===== src/rtl/pkt_capture.sv =====
// Packet capture front end: takes Avalon-ST beats from the MAC, writes captured beats to the data FIFO and hands a descriptor to wr_ctrl.
// Optional snap-length truncation is enabled by defining PKT_CAPTURE_SNAPLEN_EN.
module pkt_capture (
  input  logic        clk,
  input  logic        reset,
  input  logic [31:0] st_data,
  input  logic        st_valid,
  input  logic        st_sop,
  input  logic        st_eop,
  input  logic [1:0]  st_empty,
  output logic        st_ready,
  output logic [31:0] fifo_in,
  output logic        wrreq,
  input  logic        almost_full,
  input  logic        enable,
  input  logic [31:0] seconds,
  input  logic [31:0] nanoseconds,
  output logic [31:0] ts_sec,
  output logic [31:0] ts_nsec,
  output logic [15:0] pkt_len,
  output logic        desc_valid,
  input  logic        desc_ready,
`ifdef PKT_CAPTURE_SNAPLEN_EN
  input  logic [15:0] snaplen,
  output logic [15:0] orig_len,
`endif
  output logic [31:0] drop_cnt
);

  typedef enum logic [1:0] {
    IDLE    = 2'd0,
    CAPTURE = 2'd1,
    DISCARD = 2'd2,
    DESC    = 2'd3
  } state_t;

  state_t      state_r;
  logic        ready_en_r;
  logic [31:0] fifo_in_r;
  logic        wrreq_r;
  logic [31:0] ts_sec_r;
  logic [31:0] ts_nsec_r;
  logic [15:0] count_r;
  logic [15:0] pkt_len_r;
  logic        desc_valid_r;
  logic [31:0] drop_cnt_r;

  logic        ready_s;
  logic        accept_s;
  logic [15:0] base_s;
  logic [15:0] next_count_s;
  logic [15:0] len_s;
  logic        keep_s;

  function automatic logic [15:0] sat_add(input logic [15:0] a, input logic [15:0] b);
    logic [16:0] sum;
    sum = {1'b0, a} + {1'b0, b};
    if (sum[16]) begin
      return 16'hFFFF;
    end else begin
      return sum[15:0];
    end
  endfunction

  function automatic logic [15:0] beat_bytes(input logic eop, input logic [1:0] empty);
    if (eop) begin
      return 16'd4 - {14'd0, empty};
    end else begin
      return 16'd4;
    end
  endfunction

  // Sink ready per state; held low until the first edge after reset release.
  always_comb begin
    ready_s = 1'b0;
    case (state_r)
      IDLE:    ready_s = ready_en_r;
      DISCARD: ready_s = ready_en_r;
      CAPTURE: ready_s = ready_en_r & ~almost_full;
      DESC:    ready_s = 1'b0;
      default: ready_s = 1'b0;
    endcase
  end

  assign accept_s = st_valid & ready_s;

  // Byte count after this beat; a beat taken in IDLE starts a fresh count.
  always_comb begin
    if (state_r == IDLE) begin
      base_s = 16'd0;
    end else begin
      base_s = count_r;
    end
    next_count_s = sat_add(base_s, beat_bytes(st_eop, st_empty));
  end

`ifdef PKT_CAPTURE_SNAPLEN_EN
  logic [15:0] orig_len_r;

  // Beats starting at or past the snap length are swallowed; snaplen of zero disables truncation.
  always_comb begin
    if (snaplen == 16'd0) begin
      keep_s = 1'b1;
      len_s  = next_count_s;
    end else begin
      keep_s = (base_s < snaplen);
      if (next_count_s < snaplen) begin
        len_s = next_count_s;
      end else begin
        len_s = snaplen;
      end
    end
  end

  assign orig_len = orig_len_r;
`else
  // Without truncation every captured beat is written and the length is the raw count.
  always_comb begin
    keep_s = 1'b1;
    len_s  = next_count_s;
  end
`endif

  // Capture FSM with registered FIFO write, timestamp, length and descriptor outputs.
  always_ff @(posedge clk or negedge reset) begin
    if (!reset) begin
      state_r      <= IDLE;
      ready_en_r   <= 1'b0;
      fifo_in_r    <= 32'd0;
      wrreq_r      <= 1'b0;
      ts_sec_r     <= 32'd0;
      ts_nsec_r    <= 32'd0;
      count_r      <= 16'd0;
      pkt_len_r    <= 16'd0;
      desc_valid_r <= 1'b0;
      drop_cnt_r   <= 32'd0;
`ifdef PKT_CAPTURE_SNAPLEN_EN
      orig_len_r   <= 16'd0;
`endif
    end else begin
      ready_en_r <= 1'b1;
      wrreq_r    <= 1'b0;
      case (state_r)
        IDLE: begin
          if (accept_s && st_sop) begin
            if (enable) begin
              ts_sec_r  <= seconds;
              ts_nsec_r <= nanoseconds;
              count_r   <= next_count_s;
              pkt_len_r <= len_s;
`ifdef PKT_CAPTURE_SNAPLEN_EN
              orig_len_r <= next_count_s;
`endif
              wrreq_r   <= keep_s;
              if (keep_s) begin
                fifo_in_r <= st_data;
              end else begin
                fifo_in_r <= fifo_in_r;
              end
              state_r <= st_eop ? DESC : CAPTURE;
            end else begin
              drop_cnt_r <= drop_cnt_r + 32'd1;
              state_r    <= st_eop ? IDLE : DISCARD;
            end
          end else begin
            state_r <= IDLE;
          end
        end
        CAPTURE: begin
          if (accept_s) begin
            count_r   <= next_count_s;
            pkt_len_r <= len_s;
`ifdef PKT_CAPTURE_SNAPLEN_EN
            orig_len_r <= next_count_s;
`endif
            wrreq_r   <= keep_s;
            if (keep_s) begin
              fifo_in_r <= st_data;
            end else begin
              fifo_in_r <= fifo_in_r;
            end
            state_r <= st_eop ? DESC : CAPTURE;
          end else begin
            state_r <= CAPTURE;
          end
        end
        DISCARD: begin
          if (accept_s && st_eop) begin
            state_r <= IDLE;
          end else begin
            state_r <= DISCARD;
          end
        end
        DESC: begin
          // One dead cycle lets the last written word reach the FIFO output first.
          if (!desc_valid_r) begin
            desc_valid_r <= 1'b1;
          end else if (desc_ready) begin
            desc_valid_r <= 1'b0;
            state_r      <= IDLE;
          end else begin
            desc_valid_r <= 1'b1;
          end
        end
        default: begin
          state_r      <= IDLE;
          desc_valid_r <= 1'b0;
        end
      endcase
    end
  end

  assign st_ready   = ready_s;
  assign fifo_in    = fifo_in_r;
  assign wrreq      = wrreq_r;
  assign ts_sec     = ts_sec_r;
  assign ts_nsec    = ts_nsec_r;
  assign pkt_len    = pkt_len_r;
  assign desc_valid = desc_valid_r;
  assign drop_cnt   = drop_cnt_r;

endmodule


===== config.mk =====
export PLATFORM = asap7
export DESIGN_NAME = pkt_capture
export DESIGN_NICKNAME = d
export VERILOG_FILES = /design/src/rtl/pkt_capture.sv
export SDC_FILE = /design/constraint.sdc
export NUM_CORES = 1
export LEC_CHECK = 0
export BUFFER_PORTS_ARGS = -buffer_cell BUFx2_ASAP7_75t_R
export CAP_MARGIN = 20
export CORE_AREA = 1 1 13.6 16.2
export CORNER = TC
export CTS_CLUSTER_SIZE = 24
export DETAILED_ROUTE_END_ITERATION = 7
export DIE_AREA = 0 0 14.6 17.2
export PLACE_DENSITY = 0.93
export SLEW_MARGIN = 5
export SYNTH_ARGS = -nofsm -noshare
export SYNTH_HDL_FRONTEND = slang
export SYNTH_SLANG_ARGS = --single-unit

===== constraint.sdc =====
# times in ps, capacitances in fF
create_clock -name clk -period 1130 [get_ports clk]
set_input_delay 226 -clock clk [delete_from_list [all_inputs] [get_ports clk]]
set_output_delay 226 -clock clk [all_outputs]
set_load 1 [all_outputs]

==> results of run 1 <==
-- registers in the layout, summed over array words and instances, names as in the netlist --
| signal | flops |
|---|---|
| ready_en_r | 1 |
| ts_nsec | 32 |
| ts_sec | 32 |
| wrreq | 1 |
| pkt_len | 16 |
| desc_valid | 1 |
| state_r | 2 |
| fifo_in | 32 |
| drop_cnt | 32 |
-- placed cells by master (no fill, tap or decap), types with 5 or more instances in the layout --
cell type / instances
OR3x1: 26
AND3x1: 67
INVx1: 157
AND2x2: 44
AOI22x1: 10
BUFx3: 5
BUFx2: 251
AOI21x1: 8
XNOR2x2: 27
NOR2x1: 13
NAND2x1: 13
DFFASRHQNx1: 149
OR4x1: 14
OA21x2: 12
AO21x1: 109
OR2x2: 6
TIEHIx1: 150
AO32x1: 8
BUFx10: 16
OAI21x1: 12
-- through the flow --
| step | setup slack (ps) | cells | hold slack [ps] |
|---|---|---|---|
| floorplan | 602 | 884 | 56.0 |
| global placement | 432 | 1215 | 60.3 |
| detailed placement | 430 | 1215 | 59.5 |
| CTS | 513 | 1247 | 60.2 |
| global route | 473 | 1247 | 62.6 |
| finish | 494 | 1247 | 59.9 |
-- power breakdown --
group	internal [W]	switching, W	total, W
combinational	0.000125	0.000129	0.000254
clock	0.0000752	0.0000689	0.000144
sequential	0.000228	0.0000336	0.000262
-- cell type report --
type / count / share of cell area
sequential: 149 / 0.413
inverter: 159 / 0.0512
multi-input combinational: 388 / 0.283
tap: 112 / 0.0239
timing repair buffer: 257 / 0.138
clock inverter: 13 / 0.0164
clock buffer: 19 / 0.0272
tie: 150 / 0.0480
-- worst paths after layout --
| path | start | end | slack (ps) | depth (start not counted) |
|---|---|---|---|---|
| setup reg to reg | state_r[0]$_DFFE_PN0P_ | pkt_len[4]$_DFFE_PN0P_ | 494 | 9 |
| hold / removal | pkt_len[5]$_DFFE_PN0P_ | pkt_len[5]$_DFFE_PN0P_ | 60 | 1 |
| max in group asynchronous | reset | ts_nsec[7]$_DFFE_PN0P_ | 759 | 2 |
| setup / recovery | state_r[0]$_DFFE_PN0P_ | pkt_len[4]$_DFFE_PN0P_ | 494 | 9 |
| min in group asynchronous | reset | ts_sec[24]$_DFFE_PN0P_ | 176 | 1 |
| hold reg to reg | pkt_len[5]$_DFFE_PN0P_ | pkt_len[5]$_DFFE_PN0P_ | 60 | 1 |
-- per-layer routing --
| metal | vias up | routed length (um) | GRT usage |
|---|---|---|---|
| M1 | 2974 | - | - |
| M2 | 4273 | 700 | 0.240 |
| M7 | - | 0 | 0 |
| M5 | 0 | 173 | 0.0532 |
| M3 | 707 | 1230 | 0.246 |
| M6 | 0 | 0 | 0 |
| M4 | 176 | 307 | 0.0355 |
-- logic make-up (layout without fill, tap and decap cells) --
| family | count (synthesis) | in the layout |
|---|---|---|
| AOI/OAI and AO/OA | 164 | 164 |
| xor gates and xnor gates | 31 | 31 |
| adders and majority gates | 2 | 2 |
| buffers and inverters | 197 | 448 |
| DFF | 149 | 149 |
| other | 1 | 150 |
| and+or+nand+nor | 191 | 191 |
==> key figures, run 1 <==
Power and ir drop
  – Maximum ir drop on the vdd rail: 0.00142 V
  – Power Total: 0.000660 W
  – PD cells: 4820 nW/um2
  – Leak Pwr: 95.3 nW

Yosys
  – Post-synth top area share: 0.537
  – Top post-synthesis cells by area: DFFASRHQNx1, AO21x1, INVx1
  – Post-synth top cells: INVx1, DFFASRHQNx1, AO21x1
  – Adder-cell share of the synthesized area: 0.00319
  – Largest family of logic cells by synthesized area: simple AND/OR/NAND/NOR gates
  – Yosys top cell by area: DFFASRHQNx1
  – Compound-Gate Fraction of Synth Area: 0.154
  – Synthesis warning total: 1
  – Simple logic cell fraction of the synthesized area: 0.163
  – XOR/XNOR Fraction of Synth Area: 0.0477
  – FF+latch count, synth: 149
  – Ys flop type: DFFASRHQNx1
  – Most frequent cell after synthesis: INVx1
  – Unique masters post-synth: 32
  – Avg Cell Area, Syn: 0.143 um2
  – Seq/Total Area, Yosys: 0.537
  – Synth Cell Area: 105 um2
  – Synth Instances: 735
  – Synth async-reset ratio: 1.00

Die
  – Chip width: 14.6 um
  – Core ar.: 189 um2
  – Die Ht: 17.2 um
  – Num ports: 253
  – Die area: 251 um2
  – Initial Util: 0.556
  – FP Rows: 56

GRT
  – First-pass GRT wire length: 3790 um
  – GRT Overall Usage: 0.117
  – Grt ovf: 0
  – Number of global-route vias before repair: 7,746
  – Largest net degree at the start of global routing: 85

Route
  – Post-DRT Antenna Nets: 0
  – Vias: 8,130
  – Post-route DRC: 0
  – Initial drt markers: 246
  – Drt total wl: 2410 um
  – Avg Vias per Cell: 6.52
  – DR WL/cell: 1.93 um
  – DRT Pass-1 Iters: 4

STA
  – RSZ-0062 raised after global routing: no
  – Maximum clock frequency: 1570 MHz
  – Worst Tran Pin Value: 269 ps
  – Final setup viols: 0
  – Fin Setup TNS: 0 ps
  – Final period util: 0.563
  – Clock skew: 6.34 ps
  – Hold Vio Cnt, Final: 0
  – Fin crit period: 636 ps
  – Slew margin rel.: 0.159
  – Max-slew violation count: 0

Job
  – Max-cap viol count: 0

Placed design
  – Dpl hpwl: 1780 um
  – DP Area: 131 um2
  – Port Buffers: 252
  – GP Congestion: 0.575

Cells and area
  – Area Growth Syn to Fin: 30.0%
  – Final design utilization: 0.722
  – NumNets Final: 1,229
  – Register Area: 56.5 um2
  – Area of the multi-input gates: 38.7 um2
  – Share of cells above drive strength 1: 0.340
  – Antenna cells: 0
  – Fin area: 137 um2
  – Layout fillers: 881

Min path
  – Hold WC Path Type: reg -> reg

Worst setup path
  – Worst-path fanout max: 45
  – CP Launch Type: flop
  – Bufs and invs on worst path: 3
  – Critical path endpoint category: flop
  – Slowest stage delay, CP: 136 ps
  – Gate family responsible for the most delay along the worst path: buffers and inverters
  – Crit path required time: 1190 ps
  – Critical path class: reg -> reg
  – Worst path cell trace: INVx2 > OAI21x1 > AND3x1 > NAND2x1 > BUFx3 > INVx1 > OA31x2 > AO21x1 > AOI22x1
  – Slowest CP cell: INVx1
  – Data arrival, critical path: 696 ps

Clock tree
  – Sink Count: 149
  – Clock Latency Late Sink: 85 ps
  – Clock slew at reported path FFs: 16 ps
  – Total CTS buffers: 17
  – CTS tree: done
  – H-tree depth: 4
  – Cts hold-fix bufs: 0
  – Number of setup buffers added after CTS: 0
  – Clock root buffer: BUFx4
  – Clock buffer depth: 2
  – Cts repair resizes: 0

Outcome
  – Status: finished clean
(Power assumes the default switching activity.)
==> run 2, diff against run 1 <==
Settings changed: ABC_AREA from default to 1, CORE_AREA 1 1 13.6 16.2 to 1 1 14.3 17.2, DIE_AREA 0 0 14.6 17.2 to 0 0 15.3 18.2, PLACE_DENSITY 0.93 to 0.89.
Clock period 1130 ps to 600 ps, I/O delays scaled along.
==> key figures, run 2 <==
Outcome
  – Status: finished clean

Placed design
  – Dpl hpwl: 1860 um
  – DP Area: 139 um2
  – Pre-CTS setup slack: 159 ps
  – Port Buffers: 252
  – GP Congestion: 0.567

GRT
  – GRT Overall Usage: 0.104
  – First-pass GRT wire length: 3720 um
  – Largest net degree at the start of global routing: 131
  – Number of global-route vias before repair: 7,690
  – Grt ovf: 0

Clock tree
  – Clock buffer depth: 2
  – Clock slew at reported path FFs: 20 ps
  – Sink Count: 149
  – Number of setup buffers added after CTS: 0
  – H-tree depth: 4
  – Cts repair resizes: 0
  – Cts hold-fix bufs: 0
  – CTS tree: done
  – Total CTS buffers: 17
  – Clock root buffer: BUFx4
  – Clock Latency Late Sink: 85 ps

Cells and area
  – Fin area: 146 um2
  – Most frequent cells in the layout: BUFx2, INVx1, TIEHIx1
  – Area Growth Syn to Fin: 29.8%
  – Antenna cells: 0
  – NumNets Final: 1,310
  – Commonest non-fill, non-tap cell in the layout: BUFx2
  – Share of cells above drive strength 1: 0.330

Yosys
  – Synthesis warning total: 1
  – Yosys top cell by area: DFFASRHQNx1
  – Post-synth top cells: INVx1, DFFASRHQNx1, AO21x1
  – Synth Instances: 806
  – Unique masters post-synth: 28
  – Most frequent cell after synthesis: INVx1
  – Top post-synthesis cells by area: DFFASRHQNx1, AO21x1, NOR2x1
  – Seq/Total Area, Yosys: 0.502
  – FF+latch count, synth: 149
  – Synth async-reset ratio: 1.00
  – Synth Cell Area: 113 um2
  – Ys flop type: DFFASRHQNx1
  – Post-synth top area share: 0.502
  – Avg Cell Area, Syn: 0.140 um2

Route
  – Drt total wl: 2400 um
  – Post-DRT Antenna Nets: 0
  – DR WL/cell: 1.80 um
  – M2 Routed Length: 752 um
  – Post-route DRC: 0
  – Avg Vias per Cell: 6.03
  – DR WL M4: 368 um
  – M3 Routed Length: 1130 um
  – DRT Pass-1 Iters: 4
  – Vias: 8,042
  – Initial drt markers: 195

Die
  – Core ar.: 211 um2
  – Die area: 278 um2
  – Die Ht: 18.2 um
  – Num ports: 253
  – Initial Util: 0.534
  – Chip width: 15.3 um
  – FP Rows: 59

STA
  – Final period util: 0.752
  – Post-route setup slack: 149 ps
  – Hold Vio Cnt, Final: 0
  – Final hold slack: 52.8 ps
  – Max-slew violation count: 0
  – Final setup viols: 0
  – Slew margin rel.: 0.269
  – RSZ-0062 raised after global routing: no
  – Fin crit period: 451 ps
  – Clock skew: 6.30 ps
  – Worst Tran Pin Value: 234 ps
  – Fin Setup TNS: 0 ps
  – Maximum clock frequency: 2220 MHz

Worst setup path
  – Bufs and invs on worst path: 3
  – Critical path class: reg -> reg
  – Slowest CP cell: DFFASRHQNx1
  – Slowest stage delay, CP: 102 ps
  – Data arrival, critical path: 512 ps
  – Top cell by count, worst path: AOI21x1
  – Gate family responsible for the most delay along the worst path: flip-flops
  – Worst-path fanout max: 21
  – Critical path endpoint category: flop
  – CP Launch Type: flop
  – Crit path required time: 660 ps
  – Worst path cell trace: NAND2x1 > BUFx3 > AND2x2 > INVx1 > FAx1 > NAND3x1 > AOI21x1 > AOI21x1 > BUFx6f > AOI22x1

Power and ir drop
  – Power Total: 0.00148 W
  – PD cells: 10,100 nW/um2
  – Maximum ir drop on the vdd rail: 0.00325 V
  – Leak Pwr: 101 nW

Job
  – Max-cap viol count: 0

Min path
  – Hold WC Path Type: in -> reg
-- run 2: changes by cell type after synthesis, moves of 19 or more --
cell and delta:
AND2x2 +21, NAND2x1 +27, AND3x1 -44, XOR2x2 +30, NOR2x1 +86, OR3x1 -24, XNOR2x2 -19
-- run 2: area by class of cell --
| type | instances | area (um2) |
|---|---|---|
| clock buffer | 17 | 3.37 |
| clock inverter | 15 | 3.09 |
| fill | 1078 | 64.6 |
| inverter | 177 | 7.77 |
| multi-input combinational | 449 | 45.8 |
| sequential | 149 | 56.5 |
| tap | 118 | 3.44 |
| tie | 150 | 6.56 |
| timing repair buffer | 259 | 19.7 |
-- run 2: path summary, 6_finish.rpt --
| kind | start | endpoint | slack [ps] | depth (start not counted) |
|---|---|---|---|---|
| setup / recovery | state_r[0]$_DFFE_PN0P_ | pkt_len[8]$_DFFE_PN0P_ | 149 | 10 |
| hold / removal | st_data[19] | fifo_in[19]$_DFFE_PN0P_ | 53 | 2 |
| setup reg to reg | state_r[0]$_DFFE_PN0P_ | pkt_len[8]$_DFFE_PN0P_ | 149 | 10 |
| hold reg to reg | desc_valid$_DFFE_PN0P_ | desc_valid$_DFFE_PN0P_ | 58 | 1 |
| max in group asynchronous | reset | ts_sec[14]$_DFFE_PN0P_ | 381 | 2 |
| min in group asynchronous | reset | fifo_in[11]$_DFFE_PN0P_ | 60 | 1 |
-- run 2: where the power goes --
group / leakage, nW / switching (W) / internal (W) / total (W)
combinational: 67.2 / 0.000315 / 0.000346 / 0.000661
clock: 7.50 / 0.000144 / 0.000136 / 0.000280
sequential: 26.0 / 0.0000842 / 0.000453 / 0.000537
-- run 2: worst register-to-register path: stages (launching register included) --
cell and delay [ps]:
DFFASRHQNx1 102, NAND2x1 26, BUFx3 40, AND2x2 34, INVx1 18, FAx1 41
NAND3x1 29, AOI21x1 34, AOI21x1 48, BUFx6f 39, AOI22x1 17
-- run 2: logic make-up after synthesis --
family	share of synthesized area
simple gates	0.217
flops	0.502
buf+inv	0.0912
other cells	0.000389
fa+ha+maj	0.00181
xor+xnor	0.0556
compound gates	0.132
-- run 2: through the flow --
| stage | utilization | instances |
|---|---|---|
| after detailed placement | 0.660 | 1300 |
| final | 0.693 | 1334 |
| after floorplan | - | 955 |
| after CTS | 0.691 | 1332 |
| after global routing | 0.693 | 1334 |
| after global placement | 0.660 | 1300 |
-- run 2: per-layer routing --
metal	global-route usage	part of all wire	vias to the layer above
M3	0.203	0.47	571
M6	0	0	0
M4	0.0540	0.15	139
M7	0	0	-
M5	0.0369	0.061	2
M2	0.222	0.31	4247
M1	-	-	3083
==> run 3, diff against run 2 <==
Settings changed: CORE_AREA 1 1 14.3 17.2 to 1 1 15.1 18.1, DIE_AREA 0 0 15.3 18.2 to 0 0 16.1 19.1, PLACE_DENSITY 0.89 to 0.84.
Clock period 600 ps to 360 ps, I/O delays scaled along.
==> key figures, run 3 (same netlist as run 2, synthesis figures left out) <==
Outcome
  – Status: finished, violations left
  – Failing checks: max-slew violations, negative setup slack

Cells and area
  – Area Growth Syn to Fin: 30.9%
  – Layout fillers: 1,213
  – Fin area: 147 um2
  – Share of cells above drive strength 1: 0.344
  – Register Area: 56.5 um2
  – Most frequent cells in the layout: BUFx2, INVx1, TIEHIx1
  – NumNets Final: 1,329
  – Antenna cells: 0
  – Final design utilization: 0.617
  – Commonest non-fill, non-tap cell in the layout: BUFx2
  – Area of the multi-input gates: 46.1 um2

Route
  – Drt total wl: 2400 um
  – Post-route DRC: 0
  – DR WL/cell: 1.76 um
  – Avg Vias per Cell: 5.99
  – DR WL M4: 322 um
  – DRT Pass-1 Iters: 3
  – M2 Routed Length: 789 um
  – Initial drt markers: 229
  – Vias: 8,146
  – M3 Routed Length: 1150 um
  – Post-DRT Antenna Nets: 0

Job
  – Max-cap viol count: 0

Worst setup path
  – Crit path required time: 424 ps
  – Worst-path fanout max: 130
  – CP Launch Type: flop
  – Critical path class: reg -> reg
  – Critical path endpoint category: flop
  – Data arrival, critical path: 460 ps

GRT
  – GRT Overall Usage: 0.0938
  – Grt ovf: 0
  – First-pass GRT wire length: 3730 um
  – Number of global-route vias before repair: 7,712
  – Largest net degree at the start of global routing: 131

Placed design
  – Port Buffers: 252
  – GP Congestion: 0.554
  – Dpl hpwl: 1890 um
  – DP Area: 141 um2

STA
  – Post-route setup slack: -35.5 ps
  – Final setup viols: 54
  – Fin crit period: 395 ps
  – Hold Vio Cnt, Final: 0
  – Slew margin rel.: -0.0187
  – Maximum clock frequency: 2530 MHz
  – Clock skew: 7.00 ps
  – Final period util: 1.10
  – Max-slew violation count: 19
  – Final hold slack: 3.87 ps
  – Worst Tran Pin Value: 326 ps

Power and ir drop
  – Leak Pwr: 103 nW
  – Maximum ir drop on the vdd rail: 0.00734 V
  – PD cells: 16,800 nW/um2

Die
  – Core ar.: 239 um2
  – Num ports: 253
  – Die area: 308 um2
  – Die Ht: 19.1 um
  – Initial Util: 0.471
  – FP Rows: 63
  – Chip width: 16.1 um

Clock tree
  – Clock root buffer: BUFx4
  – Clock Latency Late Sink: 86 ps
  – CTS tree: done
  – Clock buffer depth: 2
  – Total CTS buffers: 17
  – H-tree depth: 4
  – Sink Count: 149
  – Clock slew at reported path FFs: 17 ps

Min path
  – Hold WC Path Type: in -> async
-- run 3: power breakdown --
part | internal (W) | leakage [nW] | total (W) | switching, W
sequential | 0.000755 | 26.0 | 0.000888 | 0.000133
clock | 0.000248 | 7.34 | 0.000457 | 0.000208
combinational | 0.000590 | 69.8 | 0.00112 | 0.000533
total | 0.00159 | 103 | 0.00247 | 0.000874
-- run 3: through the flow --
step                      setup TNS (ps)  cells  power (W)  worst slack, ps
after global routing               -1103   1361    0.00256            -29.1
after CTS                              0   1352    0.00247             21.4
final                              -1310   1361    0.00247            -35.5
after floorplan                        0    955    0.00168             15.0
after global placement                 0   1320    0.00200             21.0
after detailed placement               0   1320    0.00202             17.3
-- run 3: final timing paths --
kind,startpoint,to,slack (ps),depth (start not counted)
min,reset,fifo_in[5]$_DFFE_PN0P_,4,1
min reg2reg,desc_valid$_DFFE_PN0P_,desc_valid$_DFFE_PN0P_,57,1
max in group asynchronous,reset,ts_nsec[13]$_DFFE_PN0P_,246,2
max,state_r[0]$_DFFE_PN0P_,ts_sec[3]$_DFFE_PN0P_,-35,7
min in group clk,st_data[1],fifo_in[1]$_DFFE_PN0P_,6,2
max reg2reg,state_r[0]$_DFFE_PN0P_,ts_sec[3]$_DFFE_PN0P_,-35,7
-- run 3: layout make-up --
cell class                 instances  area share
sequential                       149       0.383
multi-input combinational        449       0.313
timing repair buffer             278       0.144
inverter                         177      0.0527
tie                              150      0.0445
clock buffer                      21      0.0276
tap                              126      0.0249
clock inverter                    11      0.0103
-- run 3: layer usage --
| layer | vias up | GRT usage | part of all wire |
|---|---|---|---|
| M7 | - | 0 | 0 |
| M6 | 0 | 0 | 0 |
| M5 | 0 | 0.0355 | 0.057 |
| M4 | 144 | 0.0521 | 0.13 |
| M3 | 537 | 0.183 | 0.48 |
| M2 | 4344 | 0.193 | 0.33 |
| M1 | 3121 | - | - |
-- run 3: worst max-delay path, stage by stage (launching register included) --
cell         delay (ps)
DFFASRHQNx1          65
BUFx3                35
OAI21x1              27
NOR3x2               24
AND3x1               29
BUFx24               34
NOR2x1               33
AO21x1               24
-- run 3: timing repair --
item | CTS | global route
hold endpoints to repair | 0 | 7
setup endpoints to repair | 0 | 57
resized for setup | 0 | 5
hold buffers | 0 | 7
setup buffers | 0 | 2
